[src/rtl/hovalaag_io_bridge.sv]
// Host-side bridge for the Hovalaag core: chunked instr/IN assembly, IN1/IN2/OUT FIFOs
// and gated single-step issue. Define HOVALAAG_BRIDGE_SEG7_EN for the sel-3 seven-segment readback.

module hovalaag_io_bridge_fifo #(
    parameter int unsigned W     = 12,
    parameter int unsigned DEPTH = 4
) (
    input  logic         clk,
    input  logic         reset,
    input  logic         clear,
    input  logic         push,
    input  logic [W-1:0] wdata,
    input  logic         pop,
    output logic [W-1:0] head,
    output logic         full,
    output logic         empty
);
    localparam int unsigned AW = $clog2(DEPTH);

    logic [W-1:0]  mem_q [DEPTH];
    logic [W-1:0]  mem_d [DEPTH];
    logic [AW-1:0] rd_q, rd_d, wr_q, wr_d;
    logic [AW:0]   cnt_q, cnt_d;
    logic          do_push, do_pop;

    assign empty = (cnt_q == '0);
    assign full  = (cnt_q == (AW+1)'(DEPTH));
    assign head  = empty ? '0 : mem_q[rd_q];

    // A push into a full FIFO only lands when a pop frees the slot in the same cycle.
    always_comb begin
        do_pop  = pop && !empty;
        do_push = push && (!full || do_pop);
        mem_d   = mem_q;
        rd_d    = rd_q;
        wr_d    = wr_q;
        cnt_d   = cnt_q;
        if (do_push) begin
            mem_d[wr_q] = wdata;
            wr_d        = wr_q + 1'b1;
        end
        if (do_pop) rd_d = rd_q + 1'b1;
        if (do_push && !do_pop)      cnt_d = cnt_q + 1'b1;
        else if (do_pop && !do_push) cnt_d = cnt_q - 1'b1;
        if (clear) begin
            rd_d  = '0;
            wr_d  = '0;
            cnt_d = '0;
        end
    end

    always_ff @(posedge clk) begin
        if (reset) begin
            for (int unsigned i = 0; i < DEPTH; i++) mem_q[i] <= '0;
            rd_q  <= '0;
            wr_q  <= '0;
            cnt_q <= '0;
        end else begin
            mem_q <= mem_d;
            rd_q  <= rd_d;
            wr_q  <= wr_d;
            cnt_q <= cnt_d;
        end
    end
endmodule

module hovalaag_io_bridge #(
    parameter int unsigned IO_WIDTH    = 6,
    parameter int unsigned INSTR_WIDTH = 32,
    parameter int unsigned DATA_WIDTH  = 12,
    parameter int unsigned IN_DEPTH    = 4,
    parameter int unsigned OUT_DEPTH   = 4
) (
    input  logic                   clk,
    input  logic                   reset,
    input  logic                   host_valid,
    input  logic [2:0]             host_cmd,
    input  logic [IO_WIDTH-1:0]    host_data,
    input  logic [1:0]             host_rd_sel,
    output logic [7:0]             host_rd_data,
    output logic [INSTR_WIDTH-1:0] core_instr,
    output logic [DATA_WIDTH-1:0]  core_in1,
    output logic [DATA_WIDTH-1:0]  core_in2,
    output logic                   core_step,
    input  logic                   core_in1_adv,
    input  logic                   core_in2_adv,
    input  logic [DATA_WIDTH-1:0]  core_out,
    input  logic                   core_out_valid,
    input  logic                   core_out_sel
);
    localparam int unsigned NCHUNK = (DATA_WIDTH + IO_WIDTH - 1) / IO_WIDTH;
    localparam int unsigned ASM_W  = NCHUNK * IO_WIDTH;
    localparam int unsigned CNT_W  = (NCHUNK > 1) ? $clog2(NCHUNK) : 1;

    typedef enum logic [2:0] {
        CMD_INSTR   = 3'd0,
        CMD_IN1     = 3'd1,
        CMD_IN2     = 3'd2,
        CMD_EXEC    = 3'd3,
        CMD_OUT_POP = 3'd4,
        CMD_CLEAR   = 3'd5
    } cmd_e;

    typedef enum logic [1:0] {
        S_IDLE,
        S_PENDING,
        S_STEP
    } state_e;

    state_e                 state_q, state_d;
    logic [INSTR_WIDTH-1:0] instr_q, instr_d;
    logic                   ovf_q, ovf_d;
    logic [ASM_W-1:0]       asm_q [2];
    logic [ASM_W-1:0]       asm_d [2];
    logic [CNT_W-1:0]       chunk_cnt_q [2];
    logic [CNT_W-1:0]       chunk_cnt_d [2];
    logic [DATA_WIDTH-1:0]  in_word [2];
    logic [DATA_WIDTH-1:0]  in_head [2];
    logic [1:0]             in_push, in_pop, in_full, in_empty;
    logic [DATA_WIDTH:0]    out_head;
    logic                   out_push, out_pop, out_full, out_empty;
    logic                   exec_cmd, clear, drop, busy, ok;
    logic [7:0]             rd_sel3;

    assign exec_cmd = host_valid && (host_cmd == CMD_EXEC);
    assign clear    = host_valid && (host_cmd == CMD_CLEAR) && (state_q == S_IDLE);
    assign out_pop  = host_valid && (host_cmd == CMD_OUT_POP);

    // Chunks shift in from the top, so after NCHUNK chunks the first one sits in the LSBs.
    always_comb begin
        drop = 1'b0;
        for (int unsigned ch = 0; ch < 2; ch++) begin
            asm_d[ch]       = asm_q[ch];
            chunk_cnt_d[ch] = chunk_cnt_q[ch];
            in_push[ch]     = 1'b0;
            if (host_valid && (host_cmd == ((ch == 0) ? CMD_IN1 : CMD_IN2))) begin
                asm_d[ch] = (asm_q[ch] >> IO_WIDTH) | (ASM_W'(host_data) << (ASM_W - IO_WIDTH));
                if (chunk_cnt_q[ch] == CNT_W'(NCHUNK - 1)) begin
                    chunk_cnt_d[ch] = '0;
                    in_push[ch]     = 1'b1;
                    if (in_full[ch] && !in_pop[ch]) drop = 1'b1;
                end else begin
                    chunk_cnt_d[ch] = chunk_cnt_q[ch] + 1'b1;
                end
            end
            if (clear) chunk_cnt_d[ch] = '0;
            in_word[ch] = asm_d[ch][DATA_WIDTH-1:0];
        end
    end

    always_comb begin
        ovf_d = ovf_q | drop;
        if (clear) ovf_d = 1'b0;
        instr_d = instr_q;
        if (host_valid && (host_cmd == CMD_INSTR) && (state_q == S_IDLE))
            instr_d = INSTR_WIDTH'({instr_q, host_data});
    end

    always_ff @(posedge clk) begin
        if (reset) begin
            state_q <= S_IDLE;
            instr_q <= '0;
            ovf_q   <= 1'b0;
            for (int unsigned ch = 0; ch < 2; ch++) begin
                asm_q[ch]       <= '0;
                chunk_cnt_q[ch] <= '0;
            end
        end else begin
            state_q <= state_d;
            instr_q <= instr_d;
            ovf_q   <= ovf_d;
            asm_q   <= asm_d;
            chunk_cnt_q <= chunk_cnt_d;
        end
    end

    assign ok = !(core_in1_adv && in_empty[0]) && !(core_in2_adv && in_empty[1])
             && !(core_out_valid && out_full);

    always_comb begin
        state_d = state_q;
        case (state_q)
            S_IDLE:    if (exec_cmd) state_d = S_PENDING;
            S_PENDING: if (ok) state_d = S_STEP;
            S_STEP:    state_d = S_IDLE;
            default:   state_d = S_IDLE;
        endcase
    end

    always_comb begin
        core_step = (state_q == S_STEP);
        busy      = (state_q != S_IDLE);
        in_pop    = {core_step && core_in2_adv, core_step && core_in1_adv};
        out_push  = core_step && core_out_valid;
    end

    hovalaag_io_bridge_fifo #(.W(DATA_WIDTH), .DEPTH(IN_DEPTH)) u_in1_fifo (
        .clk(clk), .reset(reset), .clear(clear), .push(in_push[0]), .wdata(in_word[0]),
        .pop(in_pop[0]), .head(in_head[0]), .full(in_full[0]), .empty(in_empty[0])
    );

    hovalaag_io_bridge_fifo #(.W(DATA_WIDTH), .DEPTH(IN_DEPTH)) u_in2_fifo (
        .clk(clk), .reset(reset), .clear(clear), .push(in_push[1]), .wdata(in_word[1]),
        .pop(in_pop[1]), .head(in_head[1]), .full(in_full[1]), .empty(in_empty[1])
    );

    hovalaag_io_bridge_fifo #(.W(DATA_WIDTH + 1), .DEPTH(OUT_DEPTH)) u_out_fifo (
        .clk(clk), .reset(reset), .clear(clear), .push(out_push), .wdata({core_out_sel, core_out}),
        .pop(out_pop), .head(out_head), .full(out_full), .empty(out_empty)
    );

    assign core_instr = instr_q;
    assign core_in1   = in_head[0];
    assign core_in2   = in_head[1];

`ifdef HOVALAAG_BRIDGE_SEG7_EN
    function automatic logic [6:0] seg7(input logic [3:0] d);
        case (d)
            4'h0:    seg7 = 7'h3F;
            4'h1:    seg7 = 7'h06;
            4'h2:    seg7 = 7'h5B;
            4'h3:    seg7 = 7'h4F;
            4'h4:    seg7 = 7'h66;
            4'h5:    seg7 = 7'h6D;
            4'h6:    seg7 = 7'h7D;
            4'h7:    seg7 = 7'h07;
            4'h8:    seg7 = 7'h7F;
            4'h9:    seg7 = 7'h6F;
            4'hA:    seg7 = 7'h77;
            4'hB:    seg7 = 7'h7C;
            4'hC:    seg7 = 7'h39;
            4'hD:    seg7 = 7'h5E;
            4'hE:    seg7 = 7'h79;
            default: seg7 = 7'h71;
        endcase
    endfunction

    assign rd_sel3 = out_empty ? '0 : {out_head[DATA_WIDTH], seg7(out_head[3:0])};
`else
    assign rd_sel3 = '0;
`endif

    // The output head is already forced to zero when empty, so sel 1/2 read 0 for free.
    always_comb begin
        host_rd_data = '0;
        case (host_rd_sel)
            2'd0:    host_rd_data = {ovf_q, busy, out_full, out_empty,
                                     in_full[1], in_empty[1], in_full[0], in_empty[0]};
            2'd1:    host_rd_data = out_head[7:0];
            2'd2:    host_rd_data = {out_head[DATA_WIDTH], 7'(out_head[DATA_WIDTH-1:8])};
            default: host_rd_data = rd_sel3;
        endcase
    end
endmodule

[config.mk]
export PLATFORM = asap7
export DESIGN_NAME = hovalaag_io_bridge
export DESIGN_NICKNAME = d
export VERILOG_FILES = /design/src/rtl/hovalaag_io_bridge.sv
export SDC_FILE = /design/constraint.sdc
export NUM_CORES = 1
export LEC_CHECK = 0
export BUFFER_PORTS_ARGS = -buffer_cell BUFx2_ASAP7_75t_R
export CORE_MARGIN = 3
export CORE_UTILIZATION = 50
export CORNER = BC
export CTS_BUF_LIST = BUFx8_ASAP7_75t_R
export DETAILED_ROUTE_END_ITERATION = 16
export PLACE_DENSITY = 0.75
export SLEW_MARGIN = 0
export SYNTH_ARGS = -nofsm -noshare
export SYNTH_HDL_FRONTEND = slang
export SYNTH_HIERARCHICAL = 1
export SYNTH_MINIMUM_KEEP_SIZE = 0
export SYNTH_SLANG_ARGS = --single-unit
[constraint.sdc]
# times in ps, capacitances in fF
create_clock -name clk -period 406 [get_ports clk]
set_input_delay 40.6 -clock clk [delete_from_list [all_inputs] [get_ports clk]]
set_output_delay 40.6 -clock clk [all_outputs]
set_load 1 [all_outputs]
==> run metrics, run 1 <==
final WL 3660 um; # rows 67; critical path endpoint category output port; Die Y 24.4 um; Syn Area/Cell 0.125 um2; TritonCTS buffer count 27; Syn Std Cell Area 169 um2; dpl hpwl 2470 um; Layout area overhead 5.57%; CTS Buffer Depth 3; core area 332 um2; share of layout cells above drive strength 1 0.398; Max-slew headroom 0.367; pin count of the biggest net entering global routing 55; Post-Syn Nets 1,389; CP required 365 ps; M2 Resource Use GR 0.166; clock power share 0.426; P per Cell Area 9330 nW/um2; grt M4 use 0.0298; ordered cell list for the critical path INVx1 -> OA211x2 -> OA21x2 -> AND2x2 -> AO21x1 -> AO22x1 -> BUFx2; vias in the first global route 10,405; # diodes 0; status finished, final reports clean; Peak VDD IR 0.00282 V; Initial Util 0.510; sequential-to-total area share from yosys stat 0.396; io pins 95; Netlist cell types 35; sw frac 0.217; Seq pwr share 0.524; Max Freq 2860 MHz; final hold viol count 0; CP Max Fanout 14; routed length per instance 2.37 um; MaxCap Viol Count 0; HP Class in2reg; TritonCTS clock tree built; nets 1,425; post-cts resize count 0; Worst Setup Path Type reg2out; clock transition at the registers of the reported paths 12 ps; Ys Warns 35; Least-Margin Pin Slew 202 ps; Worst Path Arrival 309 ps; die width 24.4 um; Setup violations, final 0; worst-skew pair later-pin latency 62 ps; worst r2r src state_q[0]; Syn Inst Count 1,359; period utilization 0.860; Tmin final 349 ps; GR peak layer M2; CTS Sinks 230; CTS H-Tree Depth 1; Net Sw Power 363 uW; most frequent cells in the layout 273 x OA211x2, 230 x DFFHQNx1, 221 x INVx1; Setup Skew 3.49 ps; Crit-path slowest cell DFFHQNx1; post-synthesis register bit count 230; Overflow after GRT 0; drt pass-1 iters 4; drt via density 7.83; Comb power frac 0.051; Leakage 0.129 uW; Hold Path Origin core_out[2]; Worst path top cell family by delay compound AO/OA/AOI/OAI gates; DR iter-0 viols 460; RSZ-0062 raised after global routing no; M3 Use GR 0.134; RD Place Congestion 0.545; Port Buffers 94; vias post-DR 12,111; Sum Neg Setup Slack 0 ps; first-pass GRT wire length 5540 um; Critical Path Source Type flop; Crit path largest cell delay 66 ps; commonest non-fill, non-tap cell in the layout OA211x2; DRC 0; Root Driver BUFx8; post-route ant nets 0; worst path bufs/invs 2; Cell Int Power 1310 uW; Slew Viols, Final 0; post-layout util 0.538; GRT Util Overall 0.0705; Die ar. 596 um2; CP Launch Point u_out_fifo/rd_q[1]
## state kept, by name (all words and copies together) (netlist names)
register          cells
state_q               2
u_in1_fifo/wr_q       2
u_in2_fifo/mem_q     48
asm_q                24
u_out_fifo/wr_q       2
ovf_q                 1
core_instr           32
u_in1_fifo/rd_q       2
u_out_fifo/cnt_q      3
u_in1_fifo/cnt_q      3
u_out_fifo/mem_q     52
u_in2_fifo/cnt_q      3
u_in2_fifo/rd_q       2
u_out_fifo/rd_q       2
u_in1_fifo/mem_q     48
chunk_cnt_q           2
u_in2_fifo/wr_q       2
## final cells by class
cell class | count | area (um2)
clock buffer | 36 | 6.30
clock inverter | 10 | 0.481
fill | 1711 | 153
inverter | 227 | 10.2
multi-input combinational | 796 | 82.5
sequential | 230 | 67.1
tap | 134 | 3.91
timing repair buffer | 113 | 8.35
## synthesized netlist by cell type (all sizes together)
library cell    n  area (um2)
AND5            3       0.525
OR3            60        5.26
OA21           58        5.92
OA211         273        31.8
OR4             9       0.948
NOR2           10       0.875
DFFHQN        230        67.1
OR2             9       0.787
AND4           11        1.14
NAND2         129        11.8
AO222           1       0.175
OR5             1       0.117
OA31            1       0.219
AND2           31        2.77
AOI211         12        2.10
XNOR2           8        1.28
AND3           23        2.04
BUF           106        9.61
AO22            5       0.656
INV           227        10.2
OAI21           6       0.700
AO21          128        11.2
AOI21          18        2.10
## power by group through the flow
stage / sequential [uW] / combinational (uW) / clock [uW]
floorplan: 900 / 59.2 / 0
global placement: 900 / 81.4 / 0
detailed placement: 900 / 81.8 / 0
CTS: 874 / 84.4 / 716
global route: 873 / 88.3 / 740
finish: 874 / 84.4 / 710
## timing repair
action                                 CTS  global route
endpoints found under the hold margin   31             0
hold buffers                            11             0
setup buffers                            0             0
## metal layers
metal	routed length, um	vias to the layer above	part of all wire
M2	1430	6509	0.39
M6	0	0	0
M1	-	4762	-
M5	87	0	0.024
M3	1680	765	0.46
M7	0	-	0
M4	463	75	0.13
## worst paths after layout
path	endpoint	depth (start not counted)	slack, ps
hold reg to reg	asm_q[1]	1	44
hold / removal	u_out_fifo/mem_q[28]	2	4
setup / recovery	host_rd_data[1]	7	57
setup reg to reg	u_in1_fifo/wr_q[1]	6	117
## stage by stage
stage | setup WS [ps] | cells | power (uW) | cell area, um2 | hold slack [ps]
2_1_floorplan | 142 | 1359 | 959 | 169 | 44.7
4_1_cts | 55.4 | 1546 | 1670 | 179 | 0.644
3_3_place_gp | 103 | 1489 | 982 | 171 | 45.4
6_report | 56.8 | 1546 | 1670 | 179 | 4.38
5_1_grt | 44.3 | 1546 | 1700 | 179 | 0.375
3_5_place_dp | 98.7 | 1489 | 982 | 171 | 45.7
## kinds of logic (layout without fill, tap and decap cells)
kind of cell | after synthesis | in the layout | share of synthesized area
AOI/OAI and AO/OA | 502 | 502 | 0.324
xor gates and xnor gates | 8 | 8 | 0.00758
buffers and inverters | 333 | 386 | 0.117
DFF | 230 | 230 | 0.396
and+or+nand+nor | 286 | 286 | 0.155
(Power assumes the default switching activity.)
==> inputs of run 2 (changes only) <==
- clock period: 406 -> 330 ps (I/O delays scaled with it)
==> run 2 against run 1 <==
- global-route usage rose by 0.19 points
- total power rose by 21%
- combinational power rose by 26%
- first-iteration DRC count rose by 11%
- clock skew rose by 0.82 ps
- clock-buffer cell count fell by 3
- non-clock buffer count rose by 24
- core utilization rose by 0.53 points
- via count rose by 0.28%
- critical endpoint is now host_rd_data[3]
==> run metrics, run 2 (synthesis gave the netlist of run 1 again) <==
Setup violations, final 0 (unchanged); MaxCap Viol Count 0 (unchanged); most frequent cells in the layout 273 x OA211x2, 230 x DFFHQNx1, 224 x INVx1 (was 273 x OA211x2, 230 x DFFHQNx1, 221 x INVx1); TritonCTS buffer count 27 (unchanged); core area 332 um2 (unchanged); first-pass GRT wire length 5710 um (was 5540 um); Tmin final 312 ps; worst setup margin 18.3 ps (was 56.8 ps); critical path endpoint category output port (unchanged); Port Buffers 94 (unchanged); post-route ant nets 0 (unchanged); DRC 0 (unchanged); Setup Skew 4.32 ps (was 3.49 ps); drt pass-1 iters 5 (was 4); Reg with most FFs u_out_fifo/mem_q (unchanged); # rows 67 (unchanged); share of layout cells above drive strength 1 0.406 (was 0.398); vias post-DR 12,145 (was 12,111); Least-Margin Pin Slew 137 ps (was 202 ps); largest registers u_out_fifo/mem_q (52), u_in1_fifo/mem_q (48), u_in2_fifo/mem_q (48) (unchanged); clock transition at the registers of the reported paths 13 ps (was 12 ps); Die Y 24.4 um (unchanged); RSZ-0062 raised after global routing no (unchanged); Place WS 56.4 ps (was 98.7 ps); routed length per instance 2.37 um (about the same); vias in the first global route 10,708 (was 10,405); Crit-path slowest cell DFFHQNx1 (unchanged); Layout area overhead 6.61% (was 5.57%); ordered cell list for the critical path BUFx6f -> NAND2x1 -> OA211x2 -> OA21x2 -> AND2x2 -> AO21x1 -> AO22x1 -> BUFx2 (was INVx1 -> OA211x2 -> OA21x2 -> AND2x2 -> AO21x1 -> AO22x1 -> BUFx2); Largest register FFs 52 (unchanged); GRT Util Overall 0.0724 (was 0.0705); Max-slew headroom 0.570 (was 0.367); TritonCTS clock tree built (unchanged); Initial Util 0.510 (unchanged); # diodes 0 (unchanged); final hold viol count 0 (unchanged); Overflow after GRT 0 (unchanged); CP Max Fanout 25 (was 14); overall power 2020 uW (was 1670 uW); io pins 95 (unchanged); CTS H-Tree Depth 1 (unchanged); Worst Setup Path Type reg2out (unchanged); period utilization 0.944; Critical Path Source Type flop (unchanged); CP required 297 ps (was 365 ps); worst-skew pair later-pin latency 63 ps (was 62 ps); P per Cell Area 11,200 nW/um2 (was 9330 nW/um2); CTS Sinks 230 (unchanged); dpl hpwl 2540 um (was 2470 um); Crit path largest cell delay 62 ps (was 66 ps); final WL 3720 um (was 3660 um); status finished, final reports clean (unchanged); die width 24.4 um (unchanged); post-cts resize count 0 (unchanged); Root Driver BUFx8 (unchanged); Peak VDD IR 0.00335 V (was 0.00282 V); commonest non-fill, non-tap cell in the layout OA211x2 (unchanged); Max Freq 3210 MHz; CTS Buffer Depth 3 (unchanged); Sum Neg Setup Slack 0 ps (unchanged); DR iter-0 viols 512 (was 460); Die ar. 596 um2 (unchanged); pin count of the biggest net entering global routing 53 (was 55); Slew Viols, Final 0 (unchanged); Leakage 0.131 uW (was 0.129 uW); RD Place Congestion 0.542 (was 0.545); drt via density 7.73 (was 7.83); Worst Path Arrival 279 ps (was 309 ps); nets 1,449 (was 1,425); HP Class in2reg (unchanged); Filler cells 1,673 (was 1,711)
run 2: changes by cell type in the layout (fill, tap and decap cells not counted), sizes merged:
cell  change
BUF      +21
INV       +4
run 2: what timing repair did:
item | CTS | global route
setup endpoints to repair | 0 | 0
setup buffers | 0 | 0
endpoints found under the hold margin | 46 | 2
hold buffers | 17 | 2
run 2: power by group:
part,total [uW],internal [uW],switching (uW)
Sequential,1070,1070,7.47
Clock,838,459,379
Combinational,106,44.2,61.6
Total,2020,1570,448
run 2: worst paths after layout:
| path | startpoint | end | slack, ps | cells after the start |
|---|---|---|---|---|
| setup / recovery | u_out_fifo/rd_q[0] | host_rd_data[3] | 18 | 8 |
| hold / removal | core_out[5] | u_out_fifo/mem_q[31] | 5 | 3 |
| setup reg to reg | state_q[0] | u_in1_fifo/mem_q[19] | 55 | 7 |
| hold reg to reg | asm_q[9] | asm_q[3] | 44 | 1 |
run 2: area by class of cell:
class | count | area, um2 | share of cell area
multi-input combinational | 796 | 82.5 | 0.457
sequential | 230 | 67.1 | 0.371
timing repair buffer | 137 | 10.5 | 0.0579
inverter | 227 | 10.2 | 0.0565
clock buffer | 33 | 5.77 | 0.0320
tap | 134 | 3.91 | 0.0216
clock inverter | 14 | 0.671 | 0.00371
run 2: critical path: cells and delay by family, from the launching register on:
family / cells / cell delay (ps)
AOI/OAI and AO/OA: 4 / 76
buffers and inverters: 2 / 44
DFF: 1 / 62
and+or+nand+nor: 2 / 22
run 2: metal layers:
metal  wire (um)  global-route usage
M5            95              0.0128
M7             0                   0
M3          1710               0.138
M6             0                   0
M4           459              0.0305
M2          1450               0.170
run 2: per-stage QoR:
| stage | cells | hold slack, ps | instance area (um2) | util |
|---|---|---|---|---|
| after floorplan | 1359 | 44.1 | 169 | - |
| after global placement | 1505 | 45.3 | 173 | 0.520 |
| after detailed placement | 1505 | 46.0 | 173 | 0.520 |
| after CTS | 1569 | 0.121 | 180 | 0.543 |
| after global routing | 1571 | 1.76 | 181 | 0.544 |
| final | 1571 | 5.26 | 181 | 0.544 |
==> inputs of run 3 (changes only) <==
- BUFFER_PORTS_ARGS: -buffer_cell BUFx2_ASAP7_75t_R -> -buffer_cell BUFx4_ASAP7_75t_R
==> run 3 against run 2 <==
- combinational power increased by 8%
- register-to-register slack improved by 9 ps
- clock skew decreased by 0.73 ps
- first-iteration DRC count decreased by 32%
- setup slack improved by 8.3 ps
- die area unchanged
- flip-flop and latch count unchanged
- clock-buffer cell count decreased by 3
- design area increased by 0.94%
- sequential share of layout area decreased by 0.34 points
- largest cell class unchanged
==> run metrics, run 3 (synthesis gave the netlist of run 1 again) <==
die width 24.4 um (unchanged); Reg with most FFs u_out_fifo/mem_q (unchanged); P per Cell Area 10,800 nW/um2 (was 11,200 nW/um2); Slew Viols, Final 0 (unchanged); overall power 1980 uW (was 2020 uW); Overflow after GRT 0 (unchanged); Max Freq 3300 MHz (was 3210 MHz); Peak VDD IR 0.00307 V (was 0.00335 V); crit path capture host_rd_data[3] (unchanged); Setup violations, final 0 (unchanged); CTS Sinks 230 (unchanged); Largest register FFs 52 (unchanged); WL M3 1710 um (about the same); worst r2r src state_q[0] (unchanged); CTS H-Tree Depth 1 (unchanged); Root Driver BUFx8 (unchanged); Tmin final 303 ps (was 312 ps); commonest non-fill, non-tap cell in the layout OA211x2 (unchanged); largest registers u_out_fifo/mem_q (52), u_in1_fifo/mem_q (48), u_in2_fifo/mem_q (48) (unchanged); most frequent cells in the layout 273 x OA211x2, 230 x DFFHQNx1, 224 x INVx1 (unchanged); DR iter-0 viols 350 (was 512); routed length per instance 2.39 um (was 2.37 um); MaxCap Viol Count 0 (unchanged); RD Place Congestion 0.548 (was 0.542); Post-Layout Cell Count 1,561 (was 1,571); first-pass GRT wire length 5720 um (was 5710 um); Worst Path Arrival 270 ps (was 279 ps); Least-Margin Pin Slew 152 ps (was 137 ps); placed inst area 175 um2 (was 173 um2); CP Max Fanout 54 (was 25); worst-skew pair later-pin latency 62 ps (was 63 ps); Placed Cells 1,501 (was 1,505); final non-filler cell area 182 um2 (was 181 um2); Crit path largest cell delay 39 ps (was 62 ps); FF-to-FF setup slack 64 ps (was 55 ps); RSZ-0062 raised after global routing no (unchanged); Crit-path slowest cell DFFHQNx1 (unchanged); DRC 0 (unchanged); drt pass-1 iters 5 (unchanged); # rows 67 (unchanged); M2 wire length 1440 um (was 1450 um); HP Class in2reg (unchanged); CP Launch Point u_out_fifo/rd_q[0] (unchanged); period utilization 0.919 (was 0.944); reg2reg end u_in1_fifo/mem_q[23] (was u_in1_fifo/mem_q[19]); nets 1,443 (was 1,449); Worst Setup Path Type reg2out (unchanged); CTS Buffer Depth 3 (unchanged); Leakage 0.134 uW (was 0.131 uW); Setup Skew 3.59 ps (was 4.32 ps); TritonCTS buffer count 26 (was 27); TritonCTS clock tree built (unchanged); dpl hpwl 2550 um (was 2540 um); DR WL M4 503 um (was 459 um); post-route ant nets 0 (unchanged); Max-slew headroom 0.526 (was 0.570); io pins 95 (unchanged); core area 332 um2 (unchanged); Sum Neg Setup Slack 0 ps (unchanged); drt via density 7.79 (was 7.73); Layout area overhead 7.61% (was 6.61%); final WL 3730 um (was 3720 um); share of layout cells above drive strength 1 0.402 (was 0.406); Critical Path Source Type flop (unchanged); Port Buffers 94 (unchanged); clock transition at the registers of the reported paths 12 ps (was 13 ps); Filler cells 1,711 (was 1,673); final hold viol count 0 (unchanged); GRT Util Overall 0.0724 (about the same); status finished, final reports clean (unchanged); vias post-DR 12,153 (was 12,145); worst reg2reg path depth 7 (unchanged); pin count of the biggest net entering global routing 55 (was 53); ordered cell list for the critical path BUFx6f -> NAND2x1 -> OA211x2 -> OA21x2 -> AND2x2 -> AO21x1 -> AO22x1 -> BUFx4 (was BUFx6f -> NAND2x1 -> OA211x2 -> OA21x2 -> AND2x2 -> AO21x1 -> AO22x1 -> BUFx2); CP required 297 ps (about the same); # diodes 0 (unchanged); Initial Util 0.510 (unchanged); Die ar. 596 um2 (unchanged); Die Y 24.4 um (unchanged); critical path endpoint category output port (unchanged); vias in the first global route 10,825 (was 10,708)
==> run 3: cell types whose count changed in the layout (fill, tap and decap cells not counted) <==
cell / change
INVx2: -3
BUFx8: -3
BUFx3: -4
BUFx2: -95
INVx3: +1
BUFx4: +94
==> run 3: metrics by stage <==
step                utilization  hold WS (ps)  setup slack (ps)
floorplan                     -          44.1              74.0
global placement          0.527          45.4              63.1
detailed placement        0.527          45.7              57.7
CTS                       0.548         0.370              27.5
global route              0.549          1.13              17.7
finish                    0.549          2.69              26.6
==> run 3: worst min-delay path by stage <==
stage	from	endpoint	slack, ps	depth (start not counted)
after floorplan	host_data[4]	asm_q[10]	44	1
after global placement	asm_q[22]	asm_q[16]	45	1
after detailed placement	asm_q[19]	asm_q[13]	46	1
after CTS	host_data[3]	asm_q[9]	0.4	2
after global routing	host_data[0]	asm_q[6]	1	2
final	reset	asm_q[2]	3	2
==> run 3: repair_timing <==
| item | 4_1_cts | 5_1_grt |
|---|---|---|
| endpoints found under the hold margin | 41 | 4 |
| resized for setup | 0 | 0 |
| setup buffers | 0 | 0 |
| endpoints found under the setup margin | 0 | 0 |
| hold buffers | 15 | 3 |
==> run 3: layer usage <==
layer / global-route usage / vias up
M1: - / 4795
M2: 0.170 / 6478
M3: 0.140 / 788
M4: 0.0308 / 86
M5: 0.0114 / 4
M6: 0 / 2
M7: 0 / -
==> run 3: final cells by class <==
cell class | count | area, um2 | area share
inverters | 227 | 10.2 | 0.0560
well taps | 134 | 3.91 | 0.0214
flip-flops and latches | 230 | 67.1 | 0.368
clock inverters | 12 | 0.569 | 0.00312
repair buffers | 132 | 12.8 | 0.0701
multi-input cells | 796 | 82.5 | 0.453
clock buffers | 30 | 5.25 | 0.0288
==> run 3: power by group <==
part / internal (uW) / switching [uW] / leakage (uW) / total (uW)
sequential: 1070 / 7.38 / 0.0379 / 1070
clock: 418 / 371 / 0.00481 / 789
combinational: 52.3 / 61.4 / 0.0910 / 114
total: 1540 / 440 / 0.134 / 1980
==> run 3: critical path, delay by kind of cell (launching register included) <==
| kind | cells | cell delay, ps |
|---|---|---|
| simple gates | 2 | 23 |
| flops | 1 | 39 |
| compound gates | 4 | 80 |
| buf+inv | 2 | 45 |
